The PDK used here is ASAP7 with modified .lib files: the timing, capacitance and power values were changed, while the .lef, .gds and wire RC files are unchanged. All results below are for the modified .lib, and differ from what the original PDK gives.

File: src/rtl/sram_write_buffer.sv
// Posted-write buffer between the cache controller and the SRAM controller.
// Stores queue and drain in the background; loads forward from the queue or go to SRAM first.
module sram_write_buffer #(
  parameter int DEPTH  = 4,
  parameter int DATA_W = 32
) (
  input  logic                       clk,
  input  logic                       rst,
  input  logic                       wrReq,
  input  logic                       rdReq,
  input  logic [31:0]                address,
  input  logic [DATA_W-1:0]          writeData,
  output logic                       ready,
  output logic [DATA_W-1:0]          readData,
  output logic                       sramWrEn,
  output logic                       sramRdEn,
  output logic [31:0]                sramAddress,
  output logic [DATA_W-1:0]          sramWriteData,
  input  logic                       sramReady,
  input  logic [DATA_W-1:0]          sramReadData,
  output logic [$clog2(DEPTH+1)-1:0] count,
  output logic                       full,
  output logic                       empty
);

  localparam int PW = $clog2(DEPTH);
  localparam int CW = $clog2(DEPTH+1);

  typedef enum logic [1:0] {IDLE, WRITE, READ} state_e;

  state_e            state_q;
  logic [PW-1:0]     head_q, tail_q;
  logic [CW-1:0]     count_q, count_d;
  logic              full_q, empty_q;
  logic [29:0]       addr_q [DEPTH];
  logic [DATA_W-1:0] data_q [DEPTH];
  logic              wr_en_q, rd_en_q;
  logic [31:0]       sram_addr_q;
  logic [DATA_W-1:0] sram_wdata_q;

  logic              rd_act, pop, push, wr_ready, rd_done, rd_miss;
  logic              hit;
  logic [DATA_W-1:0] hit_data;
  logic [PW-1:0]     nxt_idx;
  logic              nxt_from_input, more_after_pop;
  logic [29:0]       nxt_addr;
  logic [DATA_W-1:0] nxt_data;

  assign rd_act   = rdReq & ~wrReq;
  assign pop      = (state_q == WRITE) & sramReady;
  assign wr_ready = ~full_q | pop;
  assign push     = wrReq & wr_ready;
  assign rd_done  = (state_q == READ) & sramReady;
  assign rd_miss  = rd_act & ~hit;
  assign count_d  = count_q + CW'(push) - CW'(pop);

  // Scan oldest to newest so the entry closest to the tail wins.
  always_comb begin
    logic [PW-1:0] idx;
    hit      = 1'b0;
    hit_data = '0;
    idx      = '0;
    for (int i = 0; i < DEPTH; i++) begin
      idx = head_q + PW'(i);
      if ((CW'(i) < count_q) && (addr_q[idx] == address[31:2])) begin
        hit      = 1'b1;
        hit_data = data_q[idx];
      end
    end
  end

  // When the only entry pops while a store lands, the new head comes straight from the inputs.
  assign nxt_idx        = head_q + PW'(1);
  assign nxt_from_input = (count_q == CW'(1)) & push;
  assign more_after_pop = (count_q > CW'(1)) | push;
  assign nxt_addr       = nxt_from_input ? address[31:2] : addr_q[nxt_idx];
  assign nxt_data       = nxt_from_input ? writeData     : data_q[nxt_idx];

  always_comb begin
    ready    = 1'b0;
    readData = '0;
    if (!rst) begin
      if (wrReq) begin
        ready = wr_ready;
      end else if (rd_act && hit) begin
        ready    = 1'b1;
        readData = hit_data;
      end else if (rd_act && rd_done) begin
        ready    = 1'b1;
        readData = sramReadData;
      end
    end
  end

  always_ff @(posedge clk) begin
    if (push) begin
      addr_q[tail_q] <= address[31:2];
      data_q[tail_q] <= writeData;
    end
  end

  always_ff @(posedge clk or posedge rst) begin
    if (rst) begin
      head_q  <= '0;
      tail_q  <= '0;
      count_q <= '0;
      full_q  <= 1'b0;
      empty_q <= 1'b1;
    end else begin
      if (push) tail_q <= tail_q + PW'(1);
      if (pop)  head_q <= head_q + PW'(1);
      count_q <= count_d;
      full_q  <= (count_d == CW'(DEPTH));
      empty_q <= (count_d == '0);
    end
  end

  always_ff @(posedge clk or posedge rst) begin
    if (rst) begin
      state_q      <= IDLE;
      wr_en_q      <= 1'b0;
      rd_en_q      <= 1'b0;
      sram_addr_q  <= '0;
      sram_wdata_q <= '0;
    end else begin
      case (state_q)
        IDLE: begin
          if (rd_miss) begin
            state_q     <= READ;
            rd_en_q     <= 1'b1;
            sram_addr_q <= address;
          end else if (!empty_q) begin
            state_q      <= WRITE;
            wr_en_q      <= 1'b1;
            sram_addr_q  <= {addr_q[head_q], 2'b00};
            sram_wdata_q <= data_q[head_q];
          end
        end
        WRITE: begin
          if (sramReady) begin
            wr_en_q <= 1'b0;
            if (rd_miss) begin
              state_q     <= READ;
              rd_en_q     <= 1'b1;
              sram_addr_q <= address;
            end else if (more_after_pop) begin
              wr_en_q      <= 1'b1;
              sram_addr_q  <= {nxt_addr, 2'b00};
              sram_wdata_q <= nxt_data;
            end else begin
              state_q <= IDLE;
            end
          end
        end
        READ: begin
          if (sramReady) begin
            rd_en_q <= 1'b0;
            state_q <= IDLE;
          end
        end
        default: state_q <= IDLE;
      endcase
    end
  end

  assign sramWrEn      = wr_en_q;
  assign sramRdEn      = rd_en_q;
  assign sramAddress   = sram_addr_q;
  assign sramWriteData = sram_wdata_q;
  assign count         = count_q;
  assign full          = full_q;
  assign empty         = empty_q;

endmodule

File: config.mk
export PLATFORM = asap7
export DESIGN_NAME = sram_write_buffer
export DESIGN_NICKNAME = d
export VERILOG_FILES = /design/src/rtl/sram_write_buffer.sv
export SDC_FILE = /design/constraint.sdc
export NUM_CORES = 1
export LEC_CHECK = 0
export ABC_AREA = 1
export BUFFER_PORTS_ARGS = -buffer_cell BUFx2_ASAP7_75t_R
export CAP_MARGIN = 20
export CORE_MARGIN = 1.2
export CORE_UTILIZATION = 30
export CORNER = WC
export DETAILED_ROUTE_END_ITERATION = 8
export RECOVER_POWER = 25
export SYNTH_ARGS = -nofsm -noshare
export SYNTH_HDL_FRONTEND = slang
export SYNTH_SLANG_ARGS = --single-unit
export WC_NLDM_LIB_FILES = /design/modified/asap7sc7p5t_AO_RVT_SS_nldm_211120.lib /design/modified/asap7sc7p5t_INVBUF_RVT_SS_nldm_220122.lib /design/modified/asap7sc7p5t_OA_RVT_SS_nldm_211120.lib /design/modified/asap7sc7p5t_SIMPLE_RVT_SS_nldm_211120.lib /design/modified/asap7sc7p5t_SEQ_RVT_SS_nldm_220123.lib
File: constraint.sdc
# times in ps, capacitances in fF
create_clock -name clk -period 1140 [get_ports clk]
set_input_delay 114 -clock clk [delete_from_list [all_inputs] [get_ports clk]]
set_output_delay 114 -clock clk [all_outputs]
set_load 3 [all_outputs]
File: asap7_excerpts/config.mk
# Excerpt of asap7/config.mk
# A value set with ?= is a default, which the design's own settings replace.
export DONT_USE_CELLS          = *x1p*_ASAP7* *xp*_ASAP7*
export DONT_USE_CELLS          += SDF* ICG*
export IO_PLACER_H             ?= M4
export IO_PLACER_V             ?= M5
export MIN_ROUTING_LAYER       ?= M2
export MIN_CLK_ROUTING_LAYER   ?= M4
export MAX_ROUTING_LAYER       ?= M7
File: asap7_excerpts/tech.lef
# Excerpt of asap7/lef/asap7_tech_1x_201209.lef
LAYER M1
  TYPE ROUTING ;
  DIRECTION VERTICAL ;
  PITCH 0.036 ;
  WIDTH 0.018 ;
END M1
LAYER M2
  TYPE ROUTING ;
  DIRECTION HORIZONTAL ;
  WIDTH 0.018 ;
  PITCH 0.045 0.036 ;
END M2
LAYER M3
  TYPE ROUTING ;
  DIRECTION VERTICAL ;
  PITCH 0.036 ;
  WIDTH 0.018 ;
END M3
LAYER M4
  TYPE ROUTING ;
  DIRECTION HORIZONTAL ;
  PITCH 0.048 ;
  WIDTH 0.024 ;
END M4
LAYER M5
  TYPE ROUTING ;
  DIRECTION VERTICAL ;
  PITCH 0.048 ;
  WIDTH 0.024 ;
END M5
LAYER M6
  TYPE ROUTING ;
  DIRECTION HORIZONTAL ;
  PITCH 0.064 ;
  WIDTH 0.032 ;
END M6
LAYER M7
  TYPE ROUTING ;
  DIRECTION VERTICAL ;
  PITCH 0.064 ;
  WIDTH 0.032 ;
  TYPE ROUTING ;
  DIRECTION VERTICAL ;
END M7
# Excerpt of asap7/lef/asap7sc7p5t_28_R_1x_220121a.lef
SITE asap7sc7p5t
  CLASS CORE ;
  SIZE 0.054 BY 0.270 ;
END asap7sc7p5t
File: asap7_excerpts/setRC.tcl
# Excerpt of asap7/setRC.tcl
# kohm/um and fF/um, for estimates until the routed wires are extracted.
set_layer_rc -layer M2 -resistance 4.62311E-02 -capacitance 1.84542E-01
set_layer_rc -layer M3 -resistance 3.63251E-02 -capacitance 1.53955E-01
set_layer_rc -layer M4 -resistance 2.03083E-02 -capacitance 1.89434E-01
set_layer_rc -layer M5 -resistance 1.93005E-02 -capacitance 1.71593E-01
set_layer_rc -layer M6 -resistance 1.18619E-02 -capacitance 1.76146E-01
set_layer_rc -layer M7 -resistance 1.25311E-02 -capacitance 1.47030E-01
set_wire_rc -signal -resistance 3.23151E-02 -capacitance 1.73323E-01
set_wire_rc -clock -resistance 5.13971E-02 -capacitance 1.44549E-01
File: asap7_excerpts/modified/cells.lib
/* modified .lib: these are not the original PDK's values */
/* An excerpt, not the whole library; the values are the modified ones that the flow read. Cells:
   for some kinds of gate, the type with the most total area after synthesis (run 1). Some cells of
   the worst setup path after layout (run 1) are included. Some of that path's arcs have their delay
   table, with only the index points near the path's slews and loads. Where several tables fit an
   arc's edges, the slowest sets its delay; tables that set no delay on this path are left out.
   Further tables are examples, with their first few index points only. All files have the units and
   conditions of the first. Other cells, attributes and tables are omitted. */
/* /design/modified/asap7sc7p5t_AO_RVT_SS_nldm_211120.lib (modified) */
library (asap7sc7p5t_AO_RVT_SS_nldm_211120) {
  delay_model : table_lookup;
  capacitive_load_unit (1,ff);
  leakage_power_unit : "1pW";
  time_unit : "1ps";
  voltage_unit : "1V";
  input_threshold_pct_fall : 50;
  input_threshold_pct_rise : 50;
  nom_voltage : 0.63;
  output_threshold_pct_fall : 50;
  output_threshold_pct_rise : 50;
  slew_lower_threshold_pct_fall : 10;
  slew_lower_threshold_pct_rise : 10;
  slew_upper_threshold_pct_fall : 90;
  slew_upper_threshold_pct_rise : 90;
  lu_table_template (delay_template_7x7_x1) {
    variable_1 : input_net_transition;
    variable_2 : total_output_net_capacitance;
  }
  power_lut_template (power_template_7x7_x1) {
    variable_1 : input_transition_time;
    variable_2 : total_output_net_capacitance;
  }
  cell (AO21x1_ASAP7_75t_R) {
    area : 0.08748;
    leakage_power () {
      value : 4052.75;
    }
    pin (Y) {
      direction : output;
      function : "(A1 * A2) + (B)";
      timing () {
        related_pin : "B";
        timing_sense : positive_unate;
        timing_type : combinational;
        when : "(!A1 * A2)";
        cell_rise (delay_template_7x7_x1) {
          index_1 ("20, 40");
          index_2 ("0.72, 1.44, 2.88");
          values ( \
            "14.2521, 17.0583, 22.4518", \
            "17.4858, 20.3318, 25.7315" \
          );
        }
      }
      internal_power () {
        related_pin : "B";
        when : "(!A1 * !A2)";
        rise_power (power_template_7x7_x1) {
          index_1 ("5, 10");
          index_2 ("0.72, 1.44");
          values ( \
            "0.133759, 0.138147", \
            "0.129885, 0.134442" \
          );
        }
      }
    }
    pin (A1) {
      direction : input;
      capacitance : 0.674003;
    }
    pin (A2) {
      direction : input;
      capacitance : 0.69201;
    }
    pin (B) {
      direction : input;
      capacitance : 0.693175;
    }
  }
}
/* /design/modified/asap7sc7p5t_INVBUF_RVT_SS_nldm_220122.lib (modified) */
library (asap7sc7p5t_INVBUF_RVT_SS_nldm_211120) {
  lu_table_template (delay_template_7x7_x1) {
    variable_1 : input_net_transition;
    variable_2 : total_output_net_capacitance;
  }
  cell (BUFx10_ASAP7_75t_R) {
    area : 0.20412;
    pin (Y) {
      direction : output;
      function : "A";
      timing () {
        related_pin : "A";
        timing_sense : positive_unate;
        timing_type : combinational;
        cell_fall (delay_template_7x7_x1) {
          index_1 ("20, 40, 80, 160");
          index_2 ("92.16, 184.32");
          values ( \
            "66.5754, 102.238", \
            "72.3726, 108.022", \
            "82.6309, 118.038", \
            "97.4672, 132.967" \
          );
        }
      }
    }
    pin (A) {
      direction : input;
      capacitance : 1.37074;
    }
  }
  cell (BUFx2_ASAP7_75t_R) {
    area : 0.0729;
    leakage_power () {
      value : 3470.06;
    }
    pin (Y) {
      direction : output;
      function : "A";
    }
    pin (A) {
      direction : input;
      capacitance : 0.61793;
    }
  }
  cell (INVx1_ASAP7_75t_R) {
    area : 0.04374;
    leakage_power () {
      value : 1612.32;
    }
    pin (Y) {
      direction : output;
      function : "!A";
      timing () {
        related_pin : "A";
        timing_sense : negative_unate;
        timing_type : combinational;
        cell_rise (delay_template_7x7_x1) {
          index_1 ("5, 10, 20");
          index_2 ("0.72, 1.44, 2.88");
          values ( \
            "6.35906, 9.35891, 15.2824", \
            "7.49152, 10.5121, 16.4423", \
            "9.7344, 12.8184, 18.762" \
          );
        }
      }
    }
    pin (A) {
      direction : input;
      capacitance : 0.735033;
    }
  }
}
/* /design/modified/asap7sc7p5t_OA_RVT_SS_nldm_211120.lib (modified) */
library (asap7sc7p5t_OA_RVT_SS_nldm_211120) {
  lu_table_template (delay_template_7x7_x1) {
    variable_1 : input_net_transition;
    variable_2 : total_output_net_capacitance;
  }
  cell (OA21x2_ASAP7_75t_R) {
    area : 0.10206;
    leakage_power () {
      value : 3868.3;
    }
    pin (Y) {
      direction : output;
      function : "(A1 * B) + (A2 * B)";
      timing () {
        related_pin : "A1";
        timing_sense : positive_unate;
        timing_type : combinational;
        cell_rise (delay_template_7x7_x1) {
          index_1 ("5, 10");
          index_2 ("1.44, 2.88");
          values ( \
            "31.7072, 37.7995", \
            "33.3148, 39.4155" \
          );
        }
      }
    }
    pin (A1) {
      direction : input;
      capacitance : 0.702817;
    }
    pin (A2) {
      direction : input;
      capacitance : 0.743806;
    }
    pin (B) {
      direction : input;
      capacitance : 0.728303;
    }
  }
}
/* /design/modified/asap7sc7p5t_SIMPLE_RVT_SS_nldm_211120.lib (modified) */
library (asap7sc7p5t_SIMPLE_RVT_SS_nldm_211120) {
  lu_table_template (delay_template_7x7_x1) {
    variable_1 : input_net_transition;
    variable_2 : total_output_net_capacitance;
  }
  power_lut_template (power_template_7x7_x1) {
    variable_1 : input_transition_time;
    variable_2 : total_output_net_capacitance;
  }
  cell (AND2x2_ASAP7_75t_R) {
    area : 0.08748;
    leakage_power () {
      value : 3974.89;
    }
    pin (Y) {
      direction : output;
      function : "(A * B)";
      timing () {
        related_pin : "A";
        timing_sense : positive_unate;
        timing_type : combinational;
        cell_rise (delay_template_7x7_x1) {
          index_1 ("5, 10");
          index_2 ("1.44, 2.88, 5.76");
          values ( \
            "23.7985, 28.5704, 36.9751", \
            "24.9978, 29.7673, 38.1779" \
          );
        }
      }
    }
    pin (A) {
      direction : input;
      capacitance : 0.617544;
    }
    pin (B) {
      direction : input;
      capacitance : 0.676735;
    }
  }
  cell (FAx1_ASAP7_75t_R) {
    area : 0.20412;
    leakage_power () {
      value : 4282.36;
    }
    pin (CON) {
      direction : output;
      function : "(!A * !B) + (!A * !CI) + (!B * !CI)";
      timing () {
        related_pin : "A";
        timing_sense : negative_unate;
        timing_type : combinational;
        cell_rise (delay_template_7x7_x1) {
          index_1 ("5, 10");
          index_2 ("0.72, 1.44");
          values ( \
            "23.5095, 31.0305", \
            "24.8828, 32.4267" \
          );
        }
      }
    }
    pin (SN) {
      direction : output;
      function : "(A * B * !CI) + (A * !B * CI) + (!A * B * CI) + (!A * !B * !CI)";
    }
    pin (A) {
      direction : input;
      capacitance : 1.84956;
    }
    pin (B) {
      direction : input;
      capacitance : 2.02375;
    }
    pin (CI) {
      direction : input;
      capacitance : 1.53571;
    }
  }
  cell (NAND2x1_ASAP7_75t_R) {
    area : 0.08748;
    leakage_power () {
      value : 2988.31;
    }
    pin (Y) {
      direction : output;
      function : "(!A) + (!B)";
      internal_power () {
        related_pin : "B";
        rise_power (power_template_7x7_x1) {
          index_1 ("5, 10, 20");
          index_2 ("0.72, 1.44, 2.88");
          values ( \
            "0.224509, 0.231532, 0.23664", \
            "0.215289, 0.224082, 0.230172", \
            "0.208129, 0.212872, 0.22175" \
          );
        }
      }
    }
    pin (A) {
      direction : input;
      capacitance : 0.906401;
    }
    pin (B) {
      direction : input;
      capacitance : 0.905955;
    }
  }
  cell (NAND3x1_ASAP7_75t_R) {
    area : 0.16038;
    pin (Y) {
      direction : output;
      function : "(!A) + (!B) + (!C)";
      timing () {
        related_pin : "C";
        timing_sense : negative_unate;
        timing_type : combinational;
        cell_fall (delay_template_7x7_x1) {
          index_1 ("40, 80, 160, 320");
          index_2 ("1.44, 2.88, 5.76");
          values ( \
            "14.8252, 19.053, 26.9643", \
            "18.0699, 22.9311, 31.6767", \
            "22.0496, 28.2612, 38.6123", \
            "25.4552, 34.2491, 47.7869" \
          );
        }
      }
    }
    pin (A) {
      direction : input;
      capacitance : 1.18119;
    }
    pin (B) {
      direction : input;
      capacitance : 1.14769;
    }
    pin (C) {
      direction : input;
      capacitance : 1.09689;
    }
  }
  cell (NOR2x1_ASAP7_75t_R) {
    area : 0.08748;
    leakage_power () {
      value : 3962.91;
    }
    pin (Y) {
      direction : output;
      function : "(!A * !B)";
      timing () {
        related_pin : "B";
        timing_sense : negative_unate;
        timing_type : combinational;
        cell_fall (delay_template_7x7_x1) {
          index_1 ("10, 20, 40, 80");
          index_2 ("0.72, 1.44, 2.88, 5.76, 11.52");
          values ( \
            "8.06514, 10.6036, 15.4673, 24.9913, 43.9286", \
            "10.5123, 13.1111, 17.9576, 27.5472, 46.4954", \
            "14.0064, 17.5452, 23.0722, 32.6712, 51.6578", \
            "18.9679, 23.9501, 31.5349, 43.1123, 62.0987" \
          );
        }
      }
    }
    pin (A) {
      direction : input;
      capacitance : 1.12825;
    }
    pin (B) {
      direction : input;
      capacitance : 1.14678;
    }
  }
  cell (OR3x1_ASAP7_75t_R) {
    area : 0.08748;
    leakage_power () {
      value : 2511.64;
    }
    pin (Y) {
      direction : output;
      function : "(A) + (B) + (C)";
      timing () {
        related_pin : "A";
        timing_sense : positive_unate;
        timing_type : combinational;
        cell_rise (delay_template_7x7_x1) {
          index_1 ("5, 10, 20");
          index_2 ("0.72, 1.44, 2.88");
          values ( \
            "18.0958, 22.68, 31.4645", \
            "19.7362, 24.3431, 33.1689", \
            "23.0078, 27.5902, 36.3158" \
          );
        }
      }
    }
    pin (A) {
      direction : input;
      capacitance : 0.785326;
    }
    pin (B) {
      direction : input;
      capacitance : 0.730591;
    }
    pin (C) {
      direction : input;
      capacitance : 0.731336;
    }
  }
  cell (TIEHIx1_ASAP7_75t_R) {
    area : 0.04374;
    leakage_power () {
      value : 2.11033;
    }
    pin (H) {
      direction : output;
      function : "1";
    }
  }
  cell (XOR2x2_ASAP7_75t_R) {
    area : 0.16038;
    leakage_power () {
      value : 6188.08;
    }
    pin (Y) {
      direction : output;
      function : "(A * !B) + (!A * B)";
      timing () {
        related_pin : "A";
        timing_sense : positive_unate;
        timing_type : combinational;
        when : "!B";
        cell_rise (delay_template_7x7_x1) {
          index_1 ("5, 10");
          index_2 ("1.44, 2.88, 5.76");
          values ( \
            "27.2131, 32.2431, 40.9096", \
            "28.4131, 33.4323, 42.0927" \
          );
        }
      }
    }
    pin (A) {
      direction : input;
      capacitance : 1.03365;
    }
    pin (B) {
      direction : input;
      capacitance : 1.09941;
    }
  }
}
/* /design/modified/asap7sc7p5t_SEQ_RVT_SS_nldm_220123.lib (modified) */
library (asap7sc7p5t_SEQ_RVT_SS_nldm_220123) {
  lu_table_template (delay_template_7x7) {
    variable_1 : input_net_transition;
    variable_2 : total_output_net_capacitance;
  }
  power_lut_template (passive_power_template_7x1) {
    variable_1 : input_transition_time;
  }
  cell (DFFASRHQNx1_ASAP7_75t_R) {
    area : 0.37908;
    pin (QN) {
      direction : output;
      function : "IQN";
      timing () {
        related_pin : "CLK";
        timing_sense : non_unate;
        timing_type : rising_edge;
        cell_fall (delay_template_7x7) {
          index_1 ("5, 10, 20, 40");
          index_2 ("1.44, 2.88");
          values ( \
            "88.8014, 102.855", \
            "90.6361, 104.692", \
            "94.2774, 108.339", \
            "101.113, 115.184" \
          );
        }
      }
    }
    pin (CLK) {
      direction : input;
      capacitance : 0.420963;
    }
    pin (D) {
      direction : input;
      capacitance : 0.511977;
    }
    pin (RESETN) {
      direction : input;
      capacitance : 0.682904;
    }
    pin (SETN) {
      direction : input;
      capacitance : 0.995618;
    }
    ff (IQN,IQNN) {
      clear : "!SETN";
      clocked_on : "CLK";
      next_state : "!D";
      preset : "!RESETN";
    }
  }
  cell (DFFHQNx1_ASAP7_75t_R) {
    area : 0.2916;
    leakage_power () {
      value : 4722.36;
    }
    pin (QN) {
      direction : output;
      function : "IQN";
    }
    pin (CLK) {
      direction : input;
      capacitance : 0.433239;
      internal_power () {
        when : "(!D * !QN)";
        fall_power (passive_power_template_7x1) {
          index_1 ("5, 10");
          values ( \
            "0.807831, 0.804066" \
          );
        }
      }
    }
    pin (D) {
      direction : input;
      capacitance : 0.508984;
    }
    ff (IQN,IQNN) {
      clocked_on : "CLK";
      next_state : "!D";
    }
  }
}
Results with the modified .lib:
---- The excerpt's cells in the synthesized netlist (run 1) ----
instances and area
  cell                           count  area of all instances (um^2)
  NAND2x1                        980    85.730
  AO21x1                         884    77.332
  DFFHQNx1                       248    72.317
  NOR2x1                         606    53.013
  NAND3x1                        234    37.529
  DFFASRHQNx1                    77     29.189
  INVx1                          429    18.764
  BUFx2                          245    17.860
  AND2x2                         93     8.136
  OA21x2                         36     3.674
  OR3x1                          22     1.925
  XOR2x2                         8      1.283
  FAx1                           1      0.204
  TIEHIx1                        1      0.044
  types not in the excerpt (26)  541    67.389
  total                          4405   474.389

---- Cell delays on the worst setup path of the routed design (run 1) ----
With extracted wires. A load is pins plus wire; the timer also models wire resistance, so a delay can differ from the table's value at that load.
launch
  path kind ............................... reg-to-output
  launch clock arrival .................... 111.2 ps
arc by arc
  cell         arc        edges         input wire delay (ps)  input transition (ps)  fanout  output load (fF)  arc delay (ps)  output arrival (ps)
  DFFASRHQNx1  CLK to QN  rise to fall  0.0                    19.3                   2       2.11              100.5           211.7
  BUFx10       A to Y     fall to fall  0.1                    52.2                   135     142.19            55.5            267.3
  NAND2x1      A to Y     fall to rise  169.6                  534.8                  3       3.04              91.5            528.5
  NAND3x1      C to Y     rise to fall  0.3                    107.1                  3       2.62              23.7            552.5
  NAND3x1      B to Y     fall to rise  0.1                    40.7                   2       3.47              30.4            583.0
  NAND2x1      A to Y     rise to fall  0.7                    49.8                   1       1.48              15.2            598.9
  NAND2x1      A to Y     fall to rise  0.2                    15.3                   1       1.23              13.9            612.9
  NOR2x1       B to Y     rise to fall  0.1                    17.7                   1       1.04              11.0            624.0
  NAND2x1      A to Y     fall to rise  0.1                    12.6                   1       1.40              13.9            638.1
  NOR2x1       A to Y     rise to fall  0.1                    19.0                   2       3.42              20.6            658.9
  NAND2x2      B to Y     fall to rise  0.2                    29.5                   13      22.85             48.9            708.0
  NAND2x2      A to Y     rise to fall  4.8                    122.3                  1       2.26              18.6            731.5
  NOR2x2       A to Y     fall to rise  0.2                    19.4                   9       14.32             38.5            770.2
  NOR2x1       B to Y     rise to fall  1.6                    78.3                   8       9.41              53.7            825.5
  BUFx6f       A to Y     fall to fall  1.3                    75.6                   26      33.30             43.2            870.0
  NAND2x1      A to Y     fall to rise  23.1                   90.6                   1       0.77              24.4            917.5
  AO21x1       B to Y     rise to rise  0.1                    25.4                   1       1.61              18.5            936.0
  AOI21x1      A2 to Y    rise to fall  0.3                    19.7                   1       0.75              8.4             944.8
  BUFx2        A to Y     fall to fall  0.1                    26.1                   1       3.23              31.6            976.4
end of the path
  arrival time ............................ 976.8 ps
  required time ........................... 1026.0 ps
  slack ................................... 49.2 ps

Results with the modified .lib:
==> impl_metrics.tcl, run 1 <==
set metrics [dict create \
    most-common-layout-cells "NAND2x1 (980), AO21x1 (883), NOR2x1 (606)" \
    ys_types 40 \
    drt-total-wl_um 13200 \
    rsz0062_at_grt "false" \
    drc 0 \
    cts.hold.buffers_added 0 \
    synth_seq_cells 325 \
    clk_pin_slew_ps 23 \
    power.density_nw_per_um2 8370 \
    drive_gt1_share_pct 11.1 \
    yosysSeqAreaShare_pct 21.4 \
    synthCells 4405 \
    whs_ps 20.4 \
    coreArea_sq_um 1560 \
    cts_max_level 1 \
    critPathKind "flop to output pin" \
    critPathLaunchType "flop" \
    grt-ovfl-total 0 \
    status "finished with violations" \
    synth-main-ff-cell "DFFHQNx1" \
    hp-class "input pin to flop" \
    arrival_ps 977 \
    dieArea_sq_um 1780 \
    worstPathRequired_ps 1026 \
    crit_path_end_kind "output pin" \
    grt_pass1_vias 31429 \
    ant_nets 0 \
    ctsLongestPathBuffers 3 \
    ir_drop_mv 2.86 \
    mostFrequentLayoutCell "NAND2x1" \
    ios 205 \
    grt_start_max_net_pins 115 \
    nets 4550 \
    die_w_um 42.2 \
    clkSinkCount 325 \
    placed_area_sq_um 483 \
    n_antenna_cell 0 \
    max_freq_mhz 917 \
    post-route-util_pct 31.4 \
    synthTopCellsByArea "NAND2x1 (18%), AO21x1 (16%), DFFHQNx1 (15%)" \
    die_y_um 42.2 \
    layout_min_cycle_time_ps 1091 \
    clk_latency_ps 112 \
    vias 36356 \
    synth_top_cell_by_area "NAND2x1" \
    hpwl_um 9770 \
    drv_slew 154 \
    crit_fanout 135 \
    initial_core_util_pct 30.3 \
    yosys_warnings 1 \
    cts-root-buf "BUFx8" \
    track_usage_pct 8.65 \
    synthToLayoutAreaGrowth_pct 3.47 \
    fin_tns_setup_ps 0 \
    drt_pass1_iterations 4 \
    syn_area_sq_um 474 \
    fin_crit_sh_pct 95.7 \
    worstMarginPinSlew_ps 580 \
    place.port_buffers 204 \
    setup_violations 0 \
    cts_tree "done" \
    placementRows 146 \
    wl_per_cell_um 2.74 \
    slew_headroom_pct -81.2 \
    synth_top_area_share_pct 18.1 \
    vias_per_cell 7.53 \
    clock_skew_ps 12.9 \
    cts_buffers 20 \
    power.leakage_uw 11.2 \
    place.gp.congestion 0.633 \
    grt_pass1_wl_um 19100 \
    violations "max-slew violations" \
    drv_cap 0 \
    synthArstFlopShare_pct 23.7 \
    hold_viol 0 \
    drt_iter0_drc 588 \
    avgSynthCellArea_sq_um 0.108 \
    final_area_sq_um 491 \
]
## flip-flops by register name, summed over array words and instances, names as in the netlist
| register | count |
|---|---|
| tail_q | 2 |
| sramAddress | 32 |
| full | 1 |
| empty | 1 |
| data_q | 128 |
| sramWriteData | 32 |
| state_q | 2 |
| addr_q | 120 |
| head_q | 2 |
| count | 3 |
| sramRdEn | 1 |
| sramWrEn | 1 |
## worst paths after layout
path | startpoint | cells past startpoint | slack (ps) | to
setup reg to reg | head_q[0] | 17 | 206 | sramAddress[7]
hold / removal | writeData[14] | 2 | 20 | data_q[2][14]
setup / recovery | head_q[0] | 18 | 49 | readData[13]
hold reg to reg | data_q[3][25] | 1 | 78 | data_q[3][25]
min in group asynchronous | rst | 2 | 84 | sramWriteData[5]
max in group asynchronous | rst | 3 | 774 | empty
## cells by family after synthesis
logic type	Yosys count	synth area share (%)
XOR/XNOR	10	0.341
AO/OA/AOI/OAI	1341	28.4
AND/OR/NAND/NOR	1969	40.1
buffers and inverters	758	9.71
adder cells (fa/ha/maj)	1	0.0430
other	1	0.00922
flip-flops	325	21.4
## per-layer routing
layer	global-route usage, %	share of wire [%]	vias up	routed length (um)
M1	-	-	14149	-
M2	20.6	39	20026	5180
M3	17.3	47	1980	6210
M4	2.12	10	201	1350
M5	2.03	3.6	0	473
M6	0	0	0	0
M7	0	0	-	0
## synthesized netlist by cell type (19+ instances only)
cell	count
BUFx3	37
AOI21x1	351
AO21x1	884
NAND3x1	234
DFFASRHQNx1	77
BUFx6f	21
DFFHQNx1	248
OAI21x1	23
AO31x2	31
OR3x1	22
OA21x2	36
NOR2x1	606
AND2x2	93
NAND2x1	980
INVx1	429
BUFx2	245
BUFx4f	19
## power by group
group	internal (uW)	leakage, uW	switching (uW)
Sequential	909	1.40	128
Clock	185	0.302	109
Combinational	1290	9.53	1470
## metrics by stage
step                      setup slack [ps]  power (uW)  std cells
after global placement                 202        3780       4791
after global routing                  51.9        4230       4828
after floorplan                        518        3590       4481
final                                 49.2        4110       4828
after detailed placement               195        3800       4792
after CTS                             65.1        4090       4828
## critical path, stage by stage, from the launching register on
cell and delay [ps]:
DFFASRHQNx1 100, BUFx10 56, NAND2x1 92, NAND3x1 24, NAND3x1 30, NAND2x1 15
NAND2x1 14, NOR2x1 11, NAND2x1 14, NOR2x1 21, NAND2x2 49, NAND2x2 19
NOR2x2 38, NOR2x1 54, BUFx6f 43, NAND2x1 24, AO21x1 18, AOI21x1 8
BUFx2 32
## timing repair
item	in CTS	in global routing
endpoints found under the setup margin	0	19
resized for setup	0	0
setup buffers	0	1
## area by class of cell
| cell class | count | area (sq um) |
|---|---|---|
| multi-input cells | 3321 | 327 |
| well taps | 366 | 10.7 |
| flip-flops and latches | 325 | 102 |
| clock buffers | 25 | 6.84 |
| tie cells | 77 | 3.37 |
| clock inverters | 11 | 1.08 |
| fillers | 7544 | 1070 |
| repair buffers | 270 | 21.4 |
| inverters | 433 | 19.2 |
Note: power is estimated with default switching activity, not from simulation.
==> inputs of run 2 (changes only) <==
--- a/config.mk
+++ b/config.mk
@@ -12,6 +12,7 @@
 export CORE_UTILIZATION = 30
 export CORNER = WC
 export DETAILED_ROUTE_END_ITERATION = 8
+export PLACE_DENSITY_LB_ADDON = 0.12
 export RECOVER_POWER = 25
 export SYNTH_ARGS = -nofsm -noshare
 export SYNTH_HDL_FRONTEND = slang
Results with the modified .lib:
==> run 2 against run 1 <==
Against the previous run: the flow now finishes without violations; count of clock-buffer cells in the layout increased by 3; total power increased by 1.1%; final cell count about the same; die area unchanged; sequential power about the same; largest cell class unchanged.
==> impl_metrics.tcl, run 2 (synthesis results as in run 1) <==
set metrics [dict create \
    place.gp.congestion 0.596 \
    max_freq_mhz 920 \
    whs_ps 22.9 \
    hold_viol 0 \
    top_regs "data_q x128, addr_q x120" \
    fillers 7824 \
    die_w_um 42.2 \
    multiInputGateArea_sq_um 327 \
    clk_latency_ps 112 \
    critPathLaunchType "flop" \
    clock_skew_ps 12.2 \
    clkSinkCount 325 \
    ant_nets 0 \
    slew_headroom_pct 1.60 \
    cts-root-buf "BUFx8" \
    p_total_uw 4150 \
    n_antenna_cell 0 \
    drc 0 \
    most-common-layout-cells "NAND2x1 (980), AO21x1 (883), NOR2x1 (605)" \
    status "completed" \
    drive_gt1_share_pct 11.2 \
    coreArea_sq_um 1560 \
    rsz0062_at_grt "false" \
    hpwl_um 10800 \
    critPathKind "flop to output pin" \
    cts.hold.buffers_added 0 \
    drt_iter0_drc 533 \
    dieArea_sq_um 1780 \
    placementRows 146 \
    hp-class "input pin to flop" \
    grt_pass1_vias 31097 \
    layout_min_cycle_time_ps 1087 \
    fin_tns_setup_ps 0 \
    initial_core_util_pct 30.3 \
    cts_buffers 21 \
    drv_cap 0 \
    crit_end "readData[18]" \
    vias 35946 \
    power.density_nw_per_um2 8430 \
    drt-total-wl_um 14700 \
    seqCellArea_sq_um 102 \
    nets 4554 \
    power.leakage_uw 11.3 \
    vias_per_cell 7.44 \
    crit_fanout 104 \
    largest_reg_flops 128 \
    drt_pass1_iterations 5 \
    fin_crit_sh_pct 95.3 \
    drv_slew 0 \
    cts_tree "done" \
    clk_pin_slew_ps 21 \
    top_register "data_q" \
    worstPathRequired_ps 1026 \
    track_usage_pct 9.62 \
    wl_per_cell_um 3.04 \
    ir_drop_mv 3.23 \
    place.port_buffers 204 \
    grt_start_max_net_pins 105 \
    ios 205 \
    setup_violations 0 \
    r2r_end "sramAddress[20]" \
    reg2reg_slack_ps 221 \
    r2r.worst_path.cells 18 \
    grt_pass1_wl_um 20600 \
    grt-ovfl-total 0 \
    arrival_ps 973 \
    worstMarginPinSlew_ps 315 \
    crit_path_end_kind "output pin" \
    mostFrequentLayoutCell "NAND2x1" \
    synthToLayoutAreaGrowth_pct 3.89 \
    setup.worst_path.start "head_q[0]" \
    ctsLongestPathBuffers 3 \
    cts_max_level 1 \
    die_y_um 42.2 \
    timing.rr.start "head_q[0]" \
]
run 2: cell count changes in the layout (fill, tap and decap cells not counted), moves of 2 or more:
cell    change
INVx4       -2
BUFx2       -7
BUFx10      +5
BUFx6f      +3
BUFx24      +2
BUFx4f      +2
run 2: report_power, final:
group / leakage (uW) / internal, uW / total (uW) / switching [uW]
Clock: 0.320 / 203 / 313 / 109
Sequential: 1.40 / 910 / 1040 / 129
Combinational: 9.60 / 1290 / 2800 / 1500
run 2: area by class of cell:
type / instances / area share [%]
Tie cell: 77 / 0.683
Clock inverter: 8 / 0.172
Sequential cell: 325 / 20.6
Clock buffer: 28 / 1.53
Timing Repair Buffer: 273 / 4.63
Tap cell: 366 / 2.17
Inverter: 433 / 3.90
Multi-Input combinational cell: 3321 / 66.3
run 2: critical path, stage by stage (launching register included):
cell and delay, ps:
DFFASRHQNx1 148, INVx11 44, BUFx6f 74, NAND2x1 39
NAND3x1 17, AOI21x1 21, NOR2x1 17, NAND2x1 18
NOR2x1 12, NAND2x1 13, NOR2x1 20, NAND2x2 46
NAND2x2 19, NOR2x2 41, NOR2x2 54, BUFx5 59
NAND2x1 22, AO21x1 17, AOI21x1 9, BUFx2 32
run 2: stage by stage:
stage          std cells  area, sq um  setup slack [ps]  utilization [%]
6_report            4831          493              53.1             31.5
5_1_grt             4831          493              14.6             31.5
4_1_cts             4830          492              6.95             31.5
3_5_place_dp        4794          484               126             30.9
3_3_place_gp        4793          484               132             30.9
2_1_floorplan       4481          478               518                -
run 2: worst min path at each step:
stage	from	cells after the start	endpoint
2_1_floorplan	sramRdEn	1	sramRdEn
3_3_place_gp	data_q[3][24]	1	data_q[3][24]
3_5_place_dp	sramRdEn	1	sramRdEn
4_1_cts	rst	2	sramWriteData[5]
5_1_grt	writeData[2]	2	data_q[0][2]
6_report	writeData[14]	2	data_q[2][14]
run 2: repair_timing:
item                                    in CTS  in global routing
setup buffers                                0                  0
gates resized for setup                      2                  4
endpoints found under the setup margin       9                 20
run 2: layer usage:
layer / track usage [%] / part of all wire [%] / routed length, um / vias to the layer above
M1: - / - / - / 14156
M2: 23.1 / 43 / 6350 / 20334
M3: 20.3 / 49 / 7230 / 1262
M4: 1.38 / 4.9 / 722 / 194
M5: 1.61 / 2.5 / 370 / 0
M6: 0 / 0 / 0 / 0
M7: 0 / 0 / 0 / -
==> inputs of run 3 (changes only) <==
--- a/config.mk
+++ b/config.mk
@@ -8,9 +8,12 @@
 export ABC_AREA = 1
 export BUFFER_PORTS_ARGS = -buffer_cell BUFx2_ASAP7_75t_R
 export CAP_MARGIN = 20
+export CELL_PAD_IN_SITES_DETAIL_PLACEMENT = 1
+export CELL_PAD_IN_SITES_GLOBAL_PLACEMENT = 1
 export CORE_MARGIN = 1.2
 export CORE_UTILIZATION = 30
 export CORNER = WC
+export CTS_CLUSTER_SIZE = 12
 export DETAILED_ROUTE_END_ITERATION = 8
 export PLACE_DENSITY_LB_ADDON = 0.12
 export RECOVER_POWER = 25
Results with the modified .lib:
==> run 3 against run 2 <==
Against the previous run: the flow now finishes with violations (max-slew violations); final cell count grew 0.75%; sequential cell count unchanged; core utilization up 0.28 points; total power increased by 2.6%; critical path type unchanged; critical endpoint is now readData[19]; largest cell class unchanged.
==> impl_metrics.tcl, run 3 (synthesis results as in run 1) <==
set metrics [dict create \
    crit_fanout 123 \
    cts_max_level 1 \
    die_y_um 42.2 \
    most-common-layout-cells "NAND2x1 (980), AO21x1 (883), NOR2x1 (605)" \
    critPathKind "flop to output pin" \
    initial_core_util_pct 30.3 \
    drive_gt1_share_pct 12.0 \
    critPathLaunchType "flop" \
    cts_buffers 31 \
    drc 0 \
    clk_pin_slew_ps 18 \
    clock_skew_ps 19.7 \
    clkSinkCount 325 \
    crit_path_end_kind "output pin" \
    synthToLayoutAreaGrowth_pct 4.81 \
    cts_tree "done" \
    top_regs "data_q x128, addr_q x120" \
    power.leakage_uw 11.4 \
    slew_headroom_pct -45.7 \
    vias_per_cell 7.51 \
    ant_nets 0 \
    drv_slew 79 \
    largest_reg_flops 128 \
    ctsLongestPathBuffers 3 \
    coreArea_sq_um 1560 \
    n_antenna_cell 0 \
    track_usage_pct 10.1 \
    setup_violations 0 \
    hp-class "input pin to flop" \
    place.port_buffers 204 \
    crit_end "readData[19]" \
    arrival_ps 986 \
    grt_pass1_wl_um 21700 \
    r2r_end "sramWriteData[26]" \
    max_freq_mhz 909 \
    cts-root-buf "BUFx8" \
    vias 36538 \
    dieArea_sq_um 1780 \
    grt_start_max_net_pins 124 \
    whs_ps 13.1 \
    r2r.worst_path.cells 21 \
    power.density_nw_per_um2 8570 \
    fin_crit_sh_pct 96.5 \
    timing.rr.start "head_q[1]" \
    nets 4590 \
    ir_drop_mv 2.82 \
    place.gp.congestion 0.604 \
    rsz0062_at_grt "false" \
    p_total_uw 4260 \
    worstPathRequired_ps 1026 \
    hold_viol 0 \
    drt-total-wl_um 15400 \
    violations "max-slew violations" \
    ios 205 \
    reg2reg_slack_ps 137 \
    setup.worst_path.start "head_q[1]" \
    worstMarginPinSlew_ps 466 \
    hpwl_um 11200 \
    wl_per_cell_um 3.16 \
    grt-ovfl-total 0 \
    clk_latency_ps 134 \
    mostFrequentLayoutCell "NAND2x1" \
    placementRows 146 \
    drv_cap 0 \
    layout_min_cycle_time_ps 1100 \
    drt_iter0_drc 458 \
    grt_pass1_vias 33140 \
    die_w_um 42.2 \
    drt_pass1_iterations 6 \
    fin_tns_setup_ps 0 \
    top_register "data_q" \
    status "finished with violations" \
]
## run 3: changes by cell type in the layout (fill, tap and decap cells not counted), moves of 2 or more
cell     previous run  this run
BUFx10              8         5
INVx3               4         1
BUFx6f              9         6
BUFx4f              3         1
BUFx3              13        17
BUFx16f            18        28
BUFx5              16        18
BUFx2             227       264
## run 3: how the worst min path moves through the flow
stage / from / end / slack (ps) / depth (start not counted)
floorplan: sramRdEn / sramRdEn / 75 / 1
global placement: data_q[3][26] / data_q[3][26] / 78 / 1
detailed placement: data_q[3][19] / data_q[3][19] / 79 / 1
CTS: writeData[31] / data_q[0][31] / 3 / 2
global route: writeData[16] / data_q[2][16] / 3 / 2
finish: writeData[31] / data_q[0][31] / 13 / 2
## run 3: layout make-up
cell class | instances | area, sq um
Tie cell | 77 | 3.37
Multi-Input combinational cell | 3321 | 327
Inverter | 433 | 19.2
Sequential cell | 325 | 102
Clock inverter | 2 | 0.758
Fill cell | 9424 | 1070
Timing Repair Buffer | 299 | 24.3
Tap cell | 366 | 10.7
Clock buffer | 44 | 10.5
## run 3: through the flow
| stage | cell area, sq um | utilization (%) | setup WS, ps | instances |
|---|---|---|---|---|
| floorplan | 478 | - | 518 | 4481 |
| finish | 497 | 31.8 | 39.9 | 4867 |
| detailed placement | 483 | 30.9 | 153 | 4793 |
| CTS | 497 | 31.7 | 4.49 | 4865 |
| global placement | 483 | 30.9 | 155 | 4792 |
| global route | 497 | 31.8 | 3.71 | 4867 |
## run 3: power breakdown
group	switching, uW	internal [uW]
logic	1520	1300
registers	128	912
clock network	119	278
total	1760	2490
## run 3: worst max-delay path, stage by stage, from the launching register on
cell and delay, ps:
DFFASRHQNx1 126, BUFx10 65, NAND2x1 38, NAND2x2 27
BUFx10 43, NAND2x1 52, AO21x1 23, NAND2x1 16
NAND2x1 18, NOR2x1 12, NAND2x1 13, NOR2x1 18
NAND2x2 40, BUFx3 74, INVx1 62, AO21x1 27
AO21x1 21, NAND3x1 20, AOI21x1 11, BUFx2 32
## run 3: repair_timing
item,CTS,global route
hold buffers,26,0
setup buffers,0,1
resized for setup,0,5
endpoints found under the hold margin,67,0
setup endpoints to repair,0,20
## run 3: layer usage
layer | track usage [%] | up-vias | wire length [um]
M3 | 21.9 | 1131 | 7730
M2 | 24.2 | 21012 | 6700
M5 | 1.22 | 0 | 281
M4 | 1.23 | 167 | 664
M6 | 0 | 0 | 0
M7 | 0 | - | 0
M1 | - | 14228 | -
